## src/rtl/riscv_pkg.sv

```systemverilog
// Shared RV32 definitions used by the M-extension execute unit.
package riscv_pkg;

   localparam logic [6:0] OPCODE_OP     = 7'b0110011;
   localparam logic [6:0] FUNCT7_MULDIV = 7'b0000001;

   localparam logic [2:0] F3_MUL    = 3'b000;
   localparam logic [2:0] F3_MULH   = 3'b001;
   localparam logic [2:0] F3_MULHSU = 3'b010;
   localparam logic [2:0] F3_MULHU  = 3'b011;
   localparam logic [2:0] F3_DIV    = 3'b100;
   localparam logic [2:0] F3_DIVU   = 3'b101;
   localparam logic [2:0] F3_REM    = 3'b110;
   localparam logic [2:0] F3_REMU   = 3'b111;

   typedef enum logic [1:0] {
      IDLE = 2'd0,
      CALC = 2'd1,
      DONE = 2'd2
   } md_state_e;

   function automatic logic f3_is_div(input logic [2:0] f3);
      return f3[2];
   endfunction

   function automatic logic f3_is_rem(input logic [2:0] f3);
      return f3[2] & f3[1];
   endfunction

   // rs1 is a signed operand for MULH, MULHSU, DIV, REM
   function automatic logic f3_rs1_signed(input logic [2:0] f3);
      return (f3 == F3_MULH) || (f3 == F3_MULHSU) || (f3 == F3_DIV) || (f3 == F3_REM);
   endfunction

   // rs2 is a signed operand for MULH, DIV, REM
   function automatic logic f3_rs2_signed(input logic [2:0] f3);
      return (f3 == F3_MULH) || (f3 == F3_DIV) || (f3 == F3_REM);
   endfunction

endpackage

```

## src/rtl/muldiv_sign_fix.sv

```systemverilog
// Conditional two's-complement negation: absolute value of a signed operand
// on accept, and sign restoration of the unsigned result on fixup.
module muldiv_sign_fix #(
   parameter int W = 32
) (
   input  logic [W-1:0] val_i,
   input  logic         neg_i,
   output logic [W-1:0] val_o
);

   assign val_o = neg_i ? (~val_i + W'(1)) : val_i;

endmodule

```

## src/rtl/ex_muldiv_unit.sv

```systemverilog
// Iterative RV32M multiply/divide unit. Operates on magnitudes, one
// shift-add (multiply) or restoring (divide) step per cycle, then restores
// the sign. Divide-by-zero and signed overflow bypass the iteration.
module ex_muldiv_unit
   import riscv_pkg::*;
#(
   parameter int XLEN  = 32,
   parameter int CNT_W = 5
) (
   input  logic            clk,
   input  logic            rst,
   input  logic            valid_i,
   input  logic            flush_i,
   input  logic [2:0]      funct3_i,
   input  logic [XLEN-1:0] rs1_data_i,
   input  logic [XLEN-1:0] rs2_data_i,
   input  logic [4:0]      rd_addr_i,
   output logic            stall_o,
   output logic            result_valid_o,
   output logic [XLEN-1:0] result_o,
   output logic [4:0]      rd_addr_o
);

   md_state_e        state, state_nxt;
   logic [CNT_W-1:0] cnt;
   logic [2:0]       f3_q;
   logic [4:0]       rd_q;
   logic             neg_q;
   // opd_q: multiplicand (mul) or divisor (div); hi_q/lo_q: accumulator
   // halves, or partial remainder / dividend-shifting-into-quotient
   logic [XLEN-1:0]  opd_q, hi_q, lo_q;

   // ---------------- accept path ----------------
   logic            rs1_neg, rs2_neg;
   logic [XLEN-1:0] rs1_abs, rs2_abs;
   logic            div_zero, div_ovf, special;
   logic [XLEN-1:0] special_res;
   logic            accept, last_iter;

   assign rs1_neg = f3_rs1_signed(funct3_i) & rs1_data_i[XLEN-1];
   assign rs2_neg = f3_rs2_signed(funct3_i) & rs2_data_i[XLEN-1];

   muldiv_sign_fix #(.W(XLEN)) u_abs_rs1 (.val_i(rs1_data_i), .neg_i(rs1_neg), .val_o(rs1_abs));
   muldiv_sign_fix #(.W(XLEN)) u_abs_rs2 (.val_i(rs2_data_i), .neg_i(rs2_neg), .val_o(rs2_abs));

   assign div_zero = f3_is_div(funct3_i) & (rs2_data_i == '0);
   // DIV/REM only (funct3[0]==0): most-negative / -1
   assign div_ovf  = f3_is_div(funct3_i) & ~funct3_i[0]
                   & (rs1_data_i == {1'b1, {(XLEN-1){1'b0}}}) & (rs2_data_i == '1);
   assign special  = div_zero | div_ovf;

   // architectural results for the cases that skip iteration
   always_comb begin
      special_res = '0;
      if (div_zero)
         special_res = f3_is_rem(funct3_i) ? rs1_data_i : '1;
      else if (div_ovf)
         special_res = f3_is_rem(funct3_i) ? '0 : rs1_data_i;
   end

   assign accept    = (state == IDLE) & valid_i & ~flush_i;
   assign last_iter = (state == CALC) & (cnt == CNT_W'(XLEN - 1));

   // ---------------- iteration step ----------------
   logic [XLEN:0]     mul_sum, div_sh, div_diff;
   logic [XLEN-1:0]   hi_n, lo_n;
   logic [2*XLEN-1:0] fix_in, fix_out;
   logic [XLEN-1:0]   fix_res;

   assign mul_sum  = {1'b0, hi_q} + (lo_q[0] ? {1'b0, opd_q} : '0);
   assign div_sh   = {hi_q, lo_q[XLEN-1]};
   assign div_diff = div_sh - {1'b0, opd_q};

   // next accumulator: shift-add for multiply, restore-or-keep for divide
   always_comb begin
      hi_n = mul_sum[XLEN:1];
      lo_n = {mul_sum[0], lo_q[XLEN-1:1]};
      if (f3_is_div(f3_q)) begin
         hi_n = div_diff[XLEN] ? div_sh[XLEN-1:0] : div_diff[XLEN-1:0];
         lo_n = {lo_q[XLEN-2:0], ~div_diff[XLEN]};
      end
   end

   // sign fixup applies to the final step's output so the result is ready
   // on the CALC->DONE edge
   assign fix_in = f3_is_div(f3_q) ? {{XLEN{1'b0}}, (f3_is_rem(f3_q) ? hi_n : lo_n)}
                                   : {hi_n, lo_n};

   muldiv_sign_fix #(.W(2*XLEN)) u_fix (.val_i(fix_in), .neg_i(neg_q), .val_o(fix_out));

   assign fix_res = ((f3_q == F3_MUL) || f3_is_div(f3_q)) ? fix_out[XLEN-1:0]
                                                          : fix_out[2*XLEN-1:XLEN];

   // ---------------- control ----------------
   // state register
   always_ff @(posedge clk) begin
      if (rst) state <= IDLE;
      else     state <= state_nxt;
   end

   // next state and handshake outputs; flush overrides accept and completion
   always_comb begin
      state_nxt      = state;
      stall_o        = valid_i & ~flush_i & ~rst & (state != DONE);
      result_valid_o = (state == DONE) & ~flush_i & ~rst;
      case (state)
         IDLE:    if (accept)    state_nxt = special ? DONE : CALC;
         CALC:    if (last_iter) state_nxt = DONE;
         DONE:                   state_nxt = IDLE;
         default:                state_nxt = IDLE;
      endcase
      if (flush_i) state_nxt = IDLE;
   end

   // operand latch, iteration datapath and result register
   always_ff @(posedge clk) begin
      if (rst) begin
         cnt       <= '0;
         f3_q      <= '0;
         rd_q      <= '0;
         neg_q     <= 1'b0;
         opd_q     <= '0;
         hi_q      <= '0;
         lo_q      <= '0;
         result_o  <= '0;
         rd_addr_o <= '0;
      end else if (flush_i) begin
         cnt <= '0;
      end else if (accept) begin
         cnt   <= '0;
         f3_q  <= funct3_i;
         rd_q  <= rd_addr_i;
         neg_q <= f3_is_rem(funct3_i) ? rs1_neg : (rs1_neg ^ rs2_neg);
         hi_q  <= '0;
         opd_q <= f3_is_div(funct3_i) ? rs2_abs : rs1_abs;
         lo_q  <= f3_is_div(funct3_i) ? rs1_abs : rs2_abs;
         if (special) begin
            result_o  <= special_res;
            rd_addr_o <= rd_addr_i;
         end
      end else if (state == CALC) begin
         hi_q <= hi_n;
         lo_q <= lo_n;
         cnt  <= cnt + CNT_W'(1);
         if (last_iter) begin
            cnt       <= '0;
            result_o  <= fix_res;
            rd_addr_o <= rd_q;
         end
      end
   end

endmodule

```

## config.mk

```make
export PLATFORM = ihp-sg13g2
export DESIGN_NAME = ex_muldiv_unit
export DESIGN_NICKNAME = d
export VERILOG_FILES = /design/src/rtl/riscv_pkg.sv /design/src/rtl/muldiv_sign_fix.sv /design/src/rtl/ex_muldiv_unit.sv
export SDC_FILE = /design/constraint.sdc
export NUM_CORES = 1
export LEC_CHECK = 0
export ABC_AREA = 0
export BUFFER_PORTS_ARGS = -buffer_cell sg13g2_buf_2
export CAP_MARGIN = 20
export CORE_UTILIZATION = 60
export DETAILED_ROUTE_END_ITERATION = 10
export GPL_TIMING_DRIVEN = 0
export PLACE_DENSITY_LB_ADDON = 0.05
export SLEW_MARGIN = 5
export SYNTH_ARGS = -nofsm -noshare
export SYNTH_HDL_FRONTEND = slang
export SYNTH_SLANG_ARGS = --single-unit
```

## constraint.sdc

```tcl
create_clock -name clk -period 4.25 [get_ports clk]
set_input_delay 0.85 -clock clk [delete_from_list [all_inputs] [get_ports clk]]
set_output_delay 0.85 -clock clk [all_outputs]
set_load 0.02 [all_outputs]
```

Word-level counts from Yosys, hierarchy flattened

Cells that the tools add are included.

Flip-flop bits (word level): 149
Bits of input ports: 76
Output and inout bits: 39
Word-level logic and storage cells: 105

Add/sub/neg operators: 6
Equal/unequal tests: 13
Muxes and demuxes: 34
Bitwise operators: 25
Reductions and logical operators: 17

Operators by type and width:

| operator                | number |
|---|---|
| $mux W32                | 22 |
| $mux W64                | 2 |
| $add A32 B1 Y32 const B | 2 |
| $add A64 B1 Y64 const B | 1 |
| $eq A32 B32 Y1 const B  | 2 |
| $not A32 Y32            | 2 |
| $not A64 Y64            | 1 |
| $add A32 B32 Y33        | 1 |
| $sub A33 B32 Y33        | 1 |
| $logic_not A32 Y1       | 1 |
| $mux W5                 | 5 |
| $and A1 B1 Y1           | 16 |
| $ne A2 B2 Y1 const B    | 4 |
| $eq A3 B3 Y1 const B    | 2 |
| $logic_or A1 B1 Y1      | 6 |
| $mux W2                 | 3 |
| $reduce_and A2 Y1       | 3 |
| $add A5 B1 Y5 const B   | 1 |
| $eq A5 B5 Y1 const B    | 1 |
| $not A1 Y1              | 4 |
| $pmux W2 S2             | 1 |
| $reduce_and A4 Y1       | 1 |
| $reduce_bool A2 Y1      | 2 |
| $eq A3 B1 Y1 const B    | 1 |
| other kinds (10)        | 10 |

Longest topological paths before layout

Gate-level depths: netlist of run 1.

Depth after elaboration: 12
Depth in mapped cells: 26
Gate-level depth less buffers: 16

By module

A second synthesis of run 1 with hierarchy kept.

Cells, all modules: 2514
Area, all modules: 30742.5 sq um

By module, submodules not included:

| module                           | instances | cells an instance | area an instance (sq um) | seq. area each (sq um) |
|---|---|---|---|---|
| ex_muldiv_unit                   | 1         | 2090              | 26001.5                  | 7299.3 |
| muldiv_sign_fix at u_fix         | 1         | 228               | 2534.7                   | 0.0 |
| muldiv_sign_fix at u_abs_rs1 ... | 2         | 98                | 1103.2                   | 0.0 |

Worst setup path before layout of run 1

Ideal clock, no wire load.

Kind: input -> register
Start point: in rs2_data_i[1]
End point: reg result_o[31]
Arrival time: 3388 ps
Data required time: 4112 ps
Path slack: 724 ps
Stages on the path: 22
Buffers on the path: 7
Path through: buf_2 or4_1 buf_1 nor4_1 nand2b_1 or3_1 buf_2 or4_1 buf_2 or4_1 nor2_1 nand3b_1 buf_1 nor4_1 nor2_1 o21ai_1 buf_8 buf_4 nor2_1 a21oi_1 nand2_1 a221oi_1

Word-level cells in the longest chain between the ends: 6
Elaborated cells between the ends (all ways): 11
Classes of those cells: 2 x eq/ne; 4 x mux; 3 x bitwise; 2 x reduce/logical

Ends and longest elaborated chain:

| what                 | RTL line              | text |
|---|---|---|
| start, declared      | ex_muldiv_unit.sv:16  | `input logic [XLEN-1:0] rs2_data_i,` |
| $eq A32 B32 Y1       | ex_muldiv_unit.sv:49  | `& (rs1_data_i == {1'b1, {(XLEN-1){1'b0}}}) & (rs2_data_i == '1);` |
| $and A1 B1 Y1        | ex_muldiv_unit.sv:49  |  |
| $mux W32             | ex_muldiv_unit.sv:57  | `else if (div_ovf)` |
| $mux W32             | ex_muldiv_unit.sv:55  | `if (div_zero)` |
| $mux W32             | ex_muldiv_unit.sv:137 | `if (special) begin` |
| $mux W32             | ex_muldiv_unit.sv:129 | `end else if (accept) begin` |
| end signal, assigned | ex_muldiv_unit.sv:138 | `result_o <= special_res;` |
| end signal, assigned | ex_muldiv_unit.sv:147 | `result_o <= fix_res;` |
| end, declared        | ex_muldiv_unit.sv:20  | `output logic [XLEN-1:0] result_o,` |

Several ways; a longest one is shown, not always the timed one. The select of a mux whose other input is x is not followed.
A chain may end at the register's enable or synchronous reset.

Final worst setup path of run 1

Start point: reg opd_q[27]
End point: reg result_o[1]

Word-level cells in the longest chain between the ends: 12
Elaborated cells between the ends (all ways): 16
Classes of those cells: 3 x add/sub; 11 x mux; 2 x bitwise

Ends and longest elaborated chain:

| what                                         | RTL line                                   | text |
|---|---|---|
| start, declared                              | ex_muldiv_unit.sv:31                       | `logic [XLEN-1:0] opd_q, hi_q, lo_q;` |
| start signal, assigned                       | ex_muldiv_unit.sv:135                      | `opd_q <= f3_is_div(funct3_i) ? rs2_abs : rs1_abs;` |
| $sub A33 B32 Y33 or $mux W32 (tied branches) | ex_muldiv_unit.sv:72, ex_muldiv_unit.sv:70 |  |
| $mux W32 (tied with other cells)             | ex_muldiv_unit.sv:79                       | `hi_n = div_diff[XLEN] ? div_sh[XLEN-1:0] : div_diff[XLEN-1:0];` |
| $mux W32                                     | ex_muldiv_unit.sv:78                       | `if (f3_is_div(f3_q)) begin` |
| $mux W32                                     | ex_muldiv_unit.sv:86                       | `assign fix_in = f3_is_div(f3_q) ? {{XLEN{1'b0}}, (f3_is_rem(f3_q) ? hi_n : lo_n)}` |
| $mux W64 *                                   | ex_muldiv_unit.sv:86                       |  |
| $not A64 Y64                                 | muldiv_sign_fix.sv:11                      | `assign val_o = neg_i ? (~val_i + W'(1)) : val_i;` |
| $add A64 B1 Y64                              | muldiv_sign_fix.sv:11                      |  |
| $mux W64 *                                   | muldiv_sign_fix.sv:11                      |  |
| $mux W32 *                                   | ex_muldiv_unit.sv:91                       | `assign fix_res = ((f3_q == F3_MUL) \|\| f3_is_div(f3_q)) ? fix_out[XLEN-1:0]` |
| $mux W32 *                                   | ex_muldiv_unit.sv:145                      | `if (last_iter) begin` |
| $mux W32 *                                   | ex_muldiv_unit.sv:141                      | `end else if (state == CALC) begin` |
| $mux W32 *                                   | ex_muldiv_unit.sv:129                      |  |

Mark *: on every way between the ends. The rest lies on a longest branch, timed or not. The select of a mux whose other input is x is not followed.

==> impl_metrics.tcl, run 1 <==
set metrics [dict create \
    status "complete, but fails checks" \
    violations "fanout limit" \
    cts_max_level 5 \
    fmax_ghz 0.242 \
    tns_ns 0 \
    path_clk_slew_ns 0.03 \
    grt_max_degree 17 \
    synth_top_area_share_pct 20.8 \
    area_delta_synth_final_pct 15.3 \
    hpwl_mm 111 \
    hold_violations 0 \
    critPathLaunchType "flip-flop" \
    vdd_drop_max_v 0.00603 \
    tightest_slew_ns 0.455 \
    avgSynthCellArea_um2 11.4 \
    synth_top_area_cell "dfrbpq_1" \
    initial_core_util_pct 61.0 \
    cts_tree "built" \
    max_slew_margin_pct 81.9 \
    clock_path_buffers 3 \
    fin_crit_sh_pct 97.3 \
    syn-cell-area_mm2 0.0351 \
    viasPerCell 7.40 \
    num_antenna_cells 0 \
    synthMostInstantiatedCell "nor2_1" \
    drtIter0Drc 3861 \
    critPathMaxStageDelay_ns 0.37 \
    finalPower_mw 5.01 \
    fp.dieH_um 277 \
    synth_ff_type "dfrbpq_1" \
    worstPathArrival_ns 4.38 \
    routed_wl_mm 134 \
    intPower_mw 3.52 \
    cts.sink_count 149 \
    p_sw_share_pct 29.6 \
    total_leakage_power_nw 1250 \
    antenna_found_initial 0 \
    end_kind "flip-flop" \
    wire_per_inst_um 37.0 \
    coreArea_mm2 0.0575 \
    vias 26700 \
    firstDrtPassIters 6 \
    finalCriticalPeriod_ns 4.13 \
    die-area_mm2 0.0766 \
    setup_slack_ns 0.117 \
    drc 0 \
    place_congestion 0.718 \
    power.share.clock_pct 34.1 \
    cts_hold_buf 0 \
    synth_cells 3087 \
    p_sw_mw 1.48 \
    fin_nets 3680 \
    ys_seq_elements 149 \
    drv_cap 0 \
    grt_overflow 0 \
    synth.distinct_cells 35 \
    synth_area_leaders "dfrbpq_1 21%, o21ai_1 8.0%, a21oi_1 7.8%" \
    fanout_violations 1 \
    track_usage_pct 22.3 \
    powerDensity_mw_per_mm2 124 \
    ys_seq_area_share_pct 20.8 \
    grt_pass1_vias 24300 \
    cts_made_buffers 49 \
    io_buffers 69 \
    clk_latency_ns 0.40 \
    cp_slowest_cell "nor4_2" \
    fin_skew_ns 0.0178 \
    detail-route-antenna-nets 0 \
    setup.worst_path.class "flip-flop to flip-flop" \
    drive_gt1_share_pct 7.94 \
    row_count 63 \
    setup_viol 0 \
    worst_ep_required_time_ns 4.50 \
    combinationalPowerShare_pct 26.6 \
    crit_chain "buf_4 > xor2_1 > nor4_2 > nand3_1 > nand3_1 > nand4_1 > nand2_1 > buf_4 > nor4_1 > buf_2 > a221oi_1 > buf_2 > and2_1 > and4_1 > buf_2 > nand4_1 > buf_4 > buf_4 > nor3_1 > buf_2 > mux2_1 > o21ai_1 > a21oi_1" \
    seq_power_share_pct 39.4 \
    yosysWarnings 1 \
    die_w_um 277 \
    post-place-ws_ns -1.26 \
    ios 115 \
    fill_cells 3055 \
    cts-root-buf "buf_8" \
    path_max_fanout 8 \
    netlist_top_cells_count "358 x nor2_1, 310 x o21ai_1, 305 x buf_1, 305 x nand2_1, 303 x a21oi_1" \
    taps 0 \
    grt_pass1_wl_mm 189 \
    worst_hold_path_type "flip-flop to flip-flop" \
    slew_violations 0 \
]
power by group through the flow:
stage	logic [mW]	registers, mW	clock network (mW)
after floorplan	0.788	1.98	0
after global placement	1.14	1.99	0
after detailed placement	1.22	1.99	0
after CTS	1.24	1.97	1.69
after global routing	1.39	1.97	1.77
final	1.33	1.97	1.71
per-stage QoR:
stage | hold slack (ns) | util (%) | instance area [µm²] | std cells
finish | 0.303 | 70.4 | 40500 | 3613
global route | 0.319 | 70.4 | 40500 | 3613
CTS | 0.304 | 69.7 | 40100 | 3586
detailed placement | 0.297 | 66.6 | 38300 | 3510
global placement | 0.293 | 64.0 | 36800 | 3304
floorplan | 0.282 | - | 36200 | 3235
layout by cell type, fill, tap and decap left out, drive strengths merged:
master and count:
buf 769, nor2 358, o21ai 310, nand2 307, a21oi 306, dfrbpq 149
tiehi 149, xnor2 117, nand3 114, nor3 103, and2 96, inv 95
xor2 73, nand2b 73, a221oi 71, or2 70, nor2b 67, a22oi 63
nand4 62, a21o 52, mux2 51, nor4 51, and3 29, or3 22
or4 20, nand3b 20, and4 16
final cells by class:
cell class	instances	area [µm²]	share of cell area (%)
buffer	402	3350	8.27
clock buffer	49	1500	3.72
clock inverter	11	59.9	0.148
inverter	84	461	1.14
multi-input combinational	2451	24100	59.6
sequential	149	7300	18.0
tie	149	1080	2.67
timing repair buffer	318	2610	6.45
cells by family after synthesis:
logic type	after synthesis	share of synthesized area, %
other	1	0.0207
buffers and inverters	486	10.7
DFF	149	20.8
xor gates and xnor gates	190	7.86
muxes	51	2.64
AOI/OAI and AO/OA	802	22.7
and+or+nand+nor	1408	35.2
per-layer routing:
| metal | GRT usage [%] | wire length (µm) | vias to the layer above |
|---|---|---|---|
| Metal2 | 48.2 | 47500 | 12000 |
| Metal5 | 1.17 | 4030 | - |
| Metal3 | 33.8 | 55100 | 2779 |
| Metal4 | 8.11 | 26800 | 378 |
| Metal1 | - | - | 11600 |
critical path, delay by kind of cell, from the launching register on:
kind	cells	cell delay (ns)
simple gates	10	1.81
buf+inv	8	1.06
compound gates	3	0.59
flops	1	0.20
xor+xnor	1	0.16
mux	1	0.16
timing repair:
action / CTS / global route
pin swaps: 13 / 25
resized for setup: 26 / 48
setup endpoints to repair: 49 / 44
cloned: 0 / 0
setup buffers: 16 / 27
sequential cells by signal (all words and copies together), names as in the netlist:
name	count
opd_q	32
rd_addr_o	5
result_o	32
cnt	5
neg_q	1
f3_q	3
rd_q	5
state	2
hi_q	32
lo_q	32
worst paths after layout:
| kind | from | endpoint | slack (ns) | cells after the start |
|---|---|---|---|---|
| worst max-delay path | opd_q[27]$_SDFFE_PP0P_ | result_o[1]$_SDFFE_PP0P_ | 0.12 | 23 |
| worst min-delay path | rd_q[0]$_SDFFE_PP0P_ | rd_q[0]$_SDFFE_PP0P_ | 0.30 | 2 |
| worst max register to register | opd_q[27]$_SDFFE_PP0P_ | result_o[1]$_SDFFE_PP0P_ | 0.12 | 23 |
| worst min register to register | rd_q[0]$_SDFFE_PP0P_ | rd_q[0]$_SDFFE_PP0P_ | 0.30 | 2 |
(Power assumes the default switching activity.)
==> run 2, diff against run 1 <==
--- a/config.mk
+++ b/config.mk
@@ -5,7 +5,7 @@
 export SDC_FILE = /design/constraint.sdc
 export NUM_CORES = 1
 export LEC_CHECK = 0
-export ABC_AREA = 0
+export ABC_AREA = 1
 export BUFFER_PORTS_ARGS = -buffer_cell sg13g2_buf_2
 export CAP_MARGIN = 20
 export CORE_UTILIZATION = 60
==> run 2 against run 1 <==
Net effect:
- the flow finishes with violations (fanout limit, setup timing)
- global-route usage up 0.46 points
- first-iteration DRC count up 4.9%
- clock skew down 0.0019 ns
- critical endpoint is now result_o[31]$_SDFFE_PP0P_
- largest power group unchanged
- cell count down 8.0%
- design area down 11%
- synthesized area down 24%
- non-clock buffer count up 211
- sequential share of layout area up 2.1 points
- total power up 2.4%
- combinational power about the same
- die area down 21%
- via count down 11%
- highest routed layer unchanged
==> impl_metrics.tcl, run 2 <==
set metrics [dict create \
    die-area_mm2 0.0602 \
    reg2reg_to "result_o[31]$_SDFFE_PP0P_" \
    setup_slack_ns -1.53 \
    powerDensity_mw_per_mm2 142 \
    viasPerCell 7.17 \
    synth-compound-area-share_pct 22.7 \
    tightest_slew_ns 0.476 \
    rsz0062_at_grt "yes" \
    post-place-ws_ns -1.31 \
    setup.worst_path.class "flip-flop to flip-flop" \
    r2r-start "lo_q[31]$_SDFFE_PP0P_" \
    worstHoldEndpoint "rd_addr_o[1]$_SDFFE_PP0P_" \
    status "complete, but fails checks" \
    fp.dieH_um 245 \
    critPathLaunchType "flip-flop" \
    initial_core_util_pct 60.9 \
    violations "fanout limit, setup timing" \
    synth_top_area_share_pct 27.5 \
    wl_metal3_mm 40.5 \
    stdcell_count 3324 \
    drive_gt1_share_pct 14.8 \
    holdWs_ns 0.301 \
    post-place-cells 2724 \
    synthMostInstantiatedCell "nand2_1" \
    place_congestion 0.590 \
    ys_seq_area_share_pct 27.5 \
    critPathMaxStageDelay_ns 0.26 \
    grt_pass1_vias 20300 \
    tns_ns -48.52 \
    clk_latency_ns 0.39 \
    worstPathArrival_ns 6.03 \
    synth-xor-area-share_pct 6.34 \
    vdd_drop_max_v 0.00494 \
    die_w_um 245 \
    finalPower_mw 5.13 \
    ios 115 \
    crit_top_cell "buf_1" \
    cts.sink_count 149 \
    finalCriticalPeriod_ns 5.78 \
    layout_common_cells "740 x buf_1, 269 x a21oi_1, 268 x nor2_1, 267 x nand2_1, 244 x inv_1" \
    fin_skew_ns 0.0159 \
    fill_cells 1645 \
    routed_wl_mm 116 \
    hold_violations 0 \
    max_slew_margin_pct 81.0 \
    path_max_fanout 4 \
    yosysWarnings 1 \
    drtIter0Drc 4052 \
    vias 23800 \
    fmax_ghz 0.173 \
    synth_area_leaders "dfrbpq_1 27%, a21oi_1 10%, nand2_1 8.4%" \
    cts_tree "built" \
    fanout_violations 1 \
    synth_ff_type "dfrbpq_1" \
    cp_slowest_cell "nand4_1" \
    avgSynthCellArea_um2 11.3 \
    synth_top_area_cell "dfrbpq_1" \
    synth.distinct_cells 36 \
    fin_nets 3391 \
    fin_crit_sh_pct 136 \
    worst_hold_path_type "flip-flop to flip-flop" \
    hpwl_mm 72.5 \
    worst_ep_required_time_ns 4.50 \
    firstDrtPassIters 11 \
    total_leakage_power_nw 755 \
    synth_comb_area_leader "simple AND/OR/NAND/NOR gates" \
    clock_path_buffers 3 \
    end_kind "flip-flop" \
    synth_cells 2357 \
    taps 0 \
    row_count 55 \
    grt_overflow 0 \
    io_buffers 105 \
    ys_seq_elements 149 \
    cts_hold_buf 0 \
    drc 0 \
    detail-route-antenna-nets 0 \
    synth_mux_area_share_pct 0 \
    slew_violations 0 \
    path_clk_slew_ns 0.03 \
    wl_metal4_mm 29.9 \
    whs_path_depth 2 \
    setup_viol 41 \
    netlist_top_cells_count "309 x nand2_1, 306 x nor2_1, 300 x a21oi_1, 257 x inv_1, 216 x o21ai_1" \
    design_area_mm2 0.0362 \
    wire_per_inst_um 34.9 \
    grt_max_degree 17 \
    finish.utilization_pct 83.0 \
    synthSimpleGateAreaFrac_pct 32.3 \
    holdCritStartpoint "rd_addr_o[1]$_SDFFE_PP0P_" \
    syn-cell-area_mm2 0.0265 \
    grt_pass1_wl_mm 153 \
    place_area_mm2 0.0294 \
    final_common_cell "buf_1" \
    coreArea_mm2 0.0436 \
    cts-root-buf "buf_8" \
    track_usage_pct 22.8 \
    dr.max_layer_used "Metal5" \
    wl_metal2_mm 40.4 \
    cts_max_level 5 \
    cts_made_buffers 49 \
    r2r_cells 57 \
    area_delta_synth_final_pct 36.4 \
    drv_cap 0 \
    num_antenna_cells 0 \
    worst-r2r-setup-slack_ns -1.53 \
    antenna_found_initial 0 \
]
run 2: cell count changes after synthesis, moves of 52 or more:
cell / previous run / this run
inv_1: 84 / 257
buf_1: 305 / 134
o21ai_1: 310 / 216
and2_1: 96 / 11
or2_1: 70 / 4
nand2_2: 2 / 61
nor2_1: 358 / 306
run 2: layout make-up:
type | instances | area [µm²] | share of cell area [%]
Buffer | 171 | 1620 | 4.47
Clock buffer | 49 | 1500 | 4.15
Clock inverter | 11 | 59.9 | 0.165
Inverter | 265 | 1560 | 4.31
Multi-Input combinational cell | 1770 | 16800 | 46.5
Sequential cell | 149 | 7310 | 20.2
Tie cell | 149 | 1080 | 2.99
Timing Repair Buffer | 760 | 6260 | 17.3
run 2: worst max-delay path by stage:
stage                          startpoint                        end  cells after the start
floorplan                   rs2_data_i[1]  result_o[30]$_SDFFE_PP0P_                     43
global placement    lo_q[31]$_SDFFE_PP0P_  result_o[31]$_SDFFE_PP0P_                     48
detailed placement  lo_q[31]$_SDFFE_PP0P_  result_o[22]$_SDFFE_PP0P_                     50
CTS                  hi_q[0]$_SDFFE_PP0P_  result_o[22]$_SDFFE_PP0P_                     50
global route         hi_q[0]$_SDFFE_PP0P_  result_o[31]$_SDFFE_PP0P_                     55
finish              lo_q[31]$_SDFFE_PP0P_  result_o[31]$_SDFFE_PP0P_                     57
run 2: layer usage:
layer   global-route usage, %  vias up
Metal4                   12.8      734
Metal2                   50.2    10200
Metal5                  0.855        -
Metal1                      -     9609
Metal3                   30.7     3293
run 2: critical path: cells and delay by family, from the launching register on:
kind,cells,cell delay [ns]
AO/OA/AOI/OAI,3,0.29
flip-flops,1,0.21
AND/OR/NAND/NOR,18,2.17
buffers and inverters,36,2.91
run 2: cell families after synthesis:
logic type / after synthesis
AND/OR/NAND/NOR: 1032
AO/OA/AOI/OAI: 622
buffers and inverters: 437
flip-flops: 149
XOR/XNOR: 116
other: 1
run 2: power by group:
group	total [mW]	switching (mW)	internal [mW]
logic	1.36	0.855	0.500
registers	2.01	0.0387	1.97
clock network	1.76	0.633	1.13
run 2: repair_timing:
| action | CTS | global route |
|---|---|---|
| gates cloned | 0 | 0 |
| pin swaps | 53 | 120 |
| setup buffers | 446 | 160 |
| endpoints found under the setup margin | 37 | 42 |
| gates resized for setup | 93 | 152 |
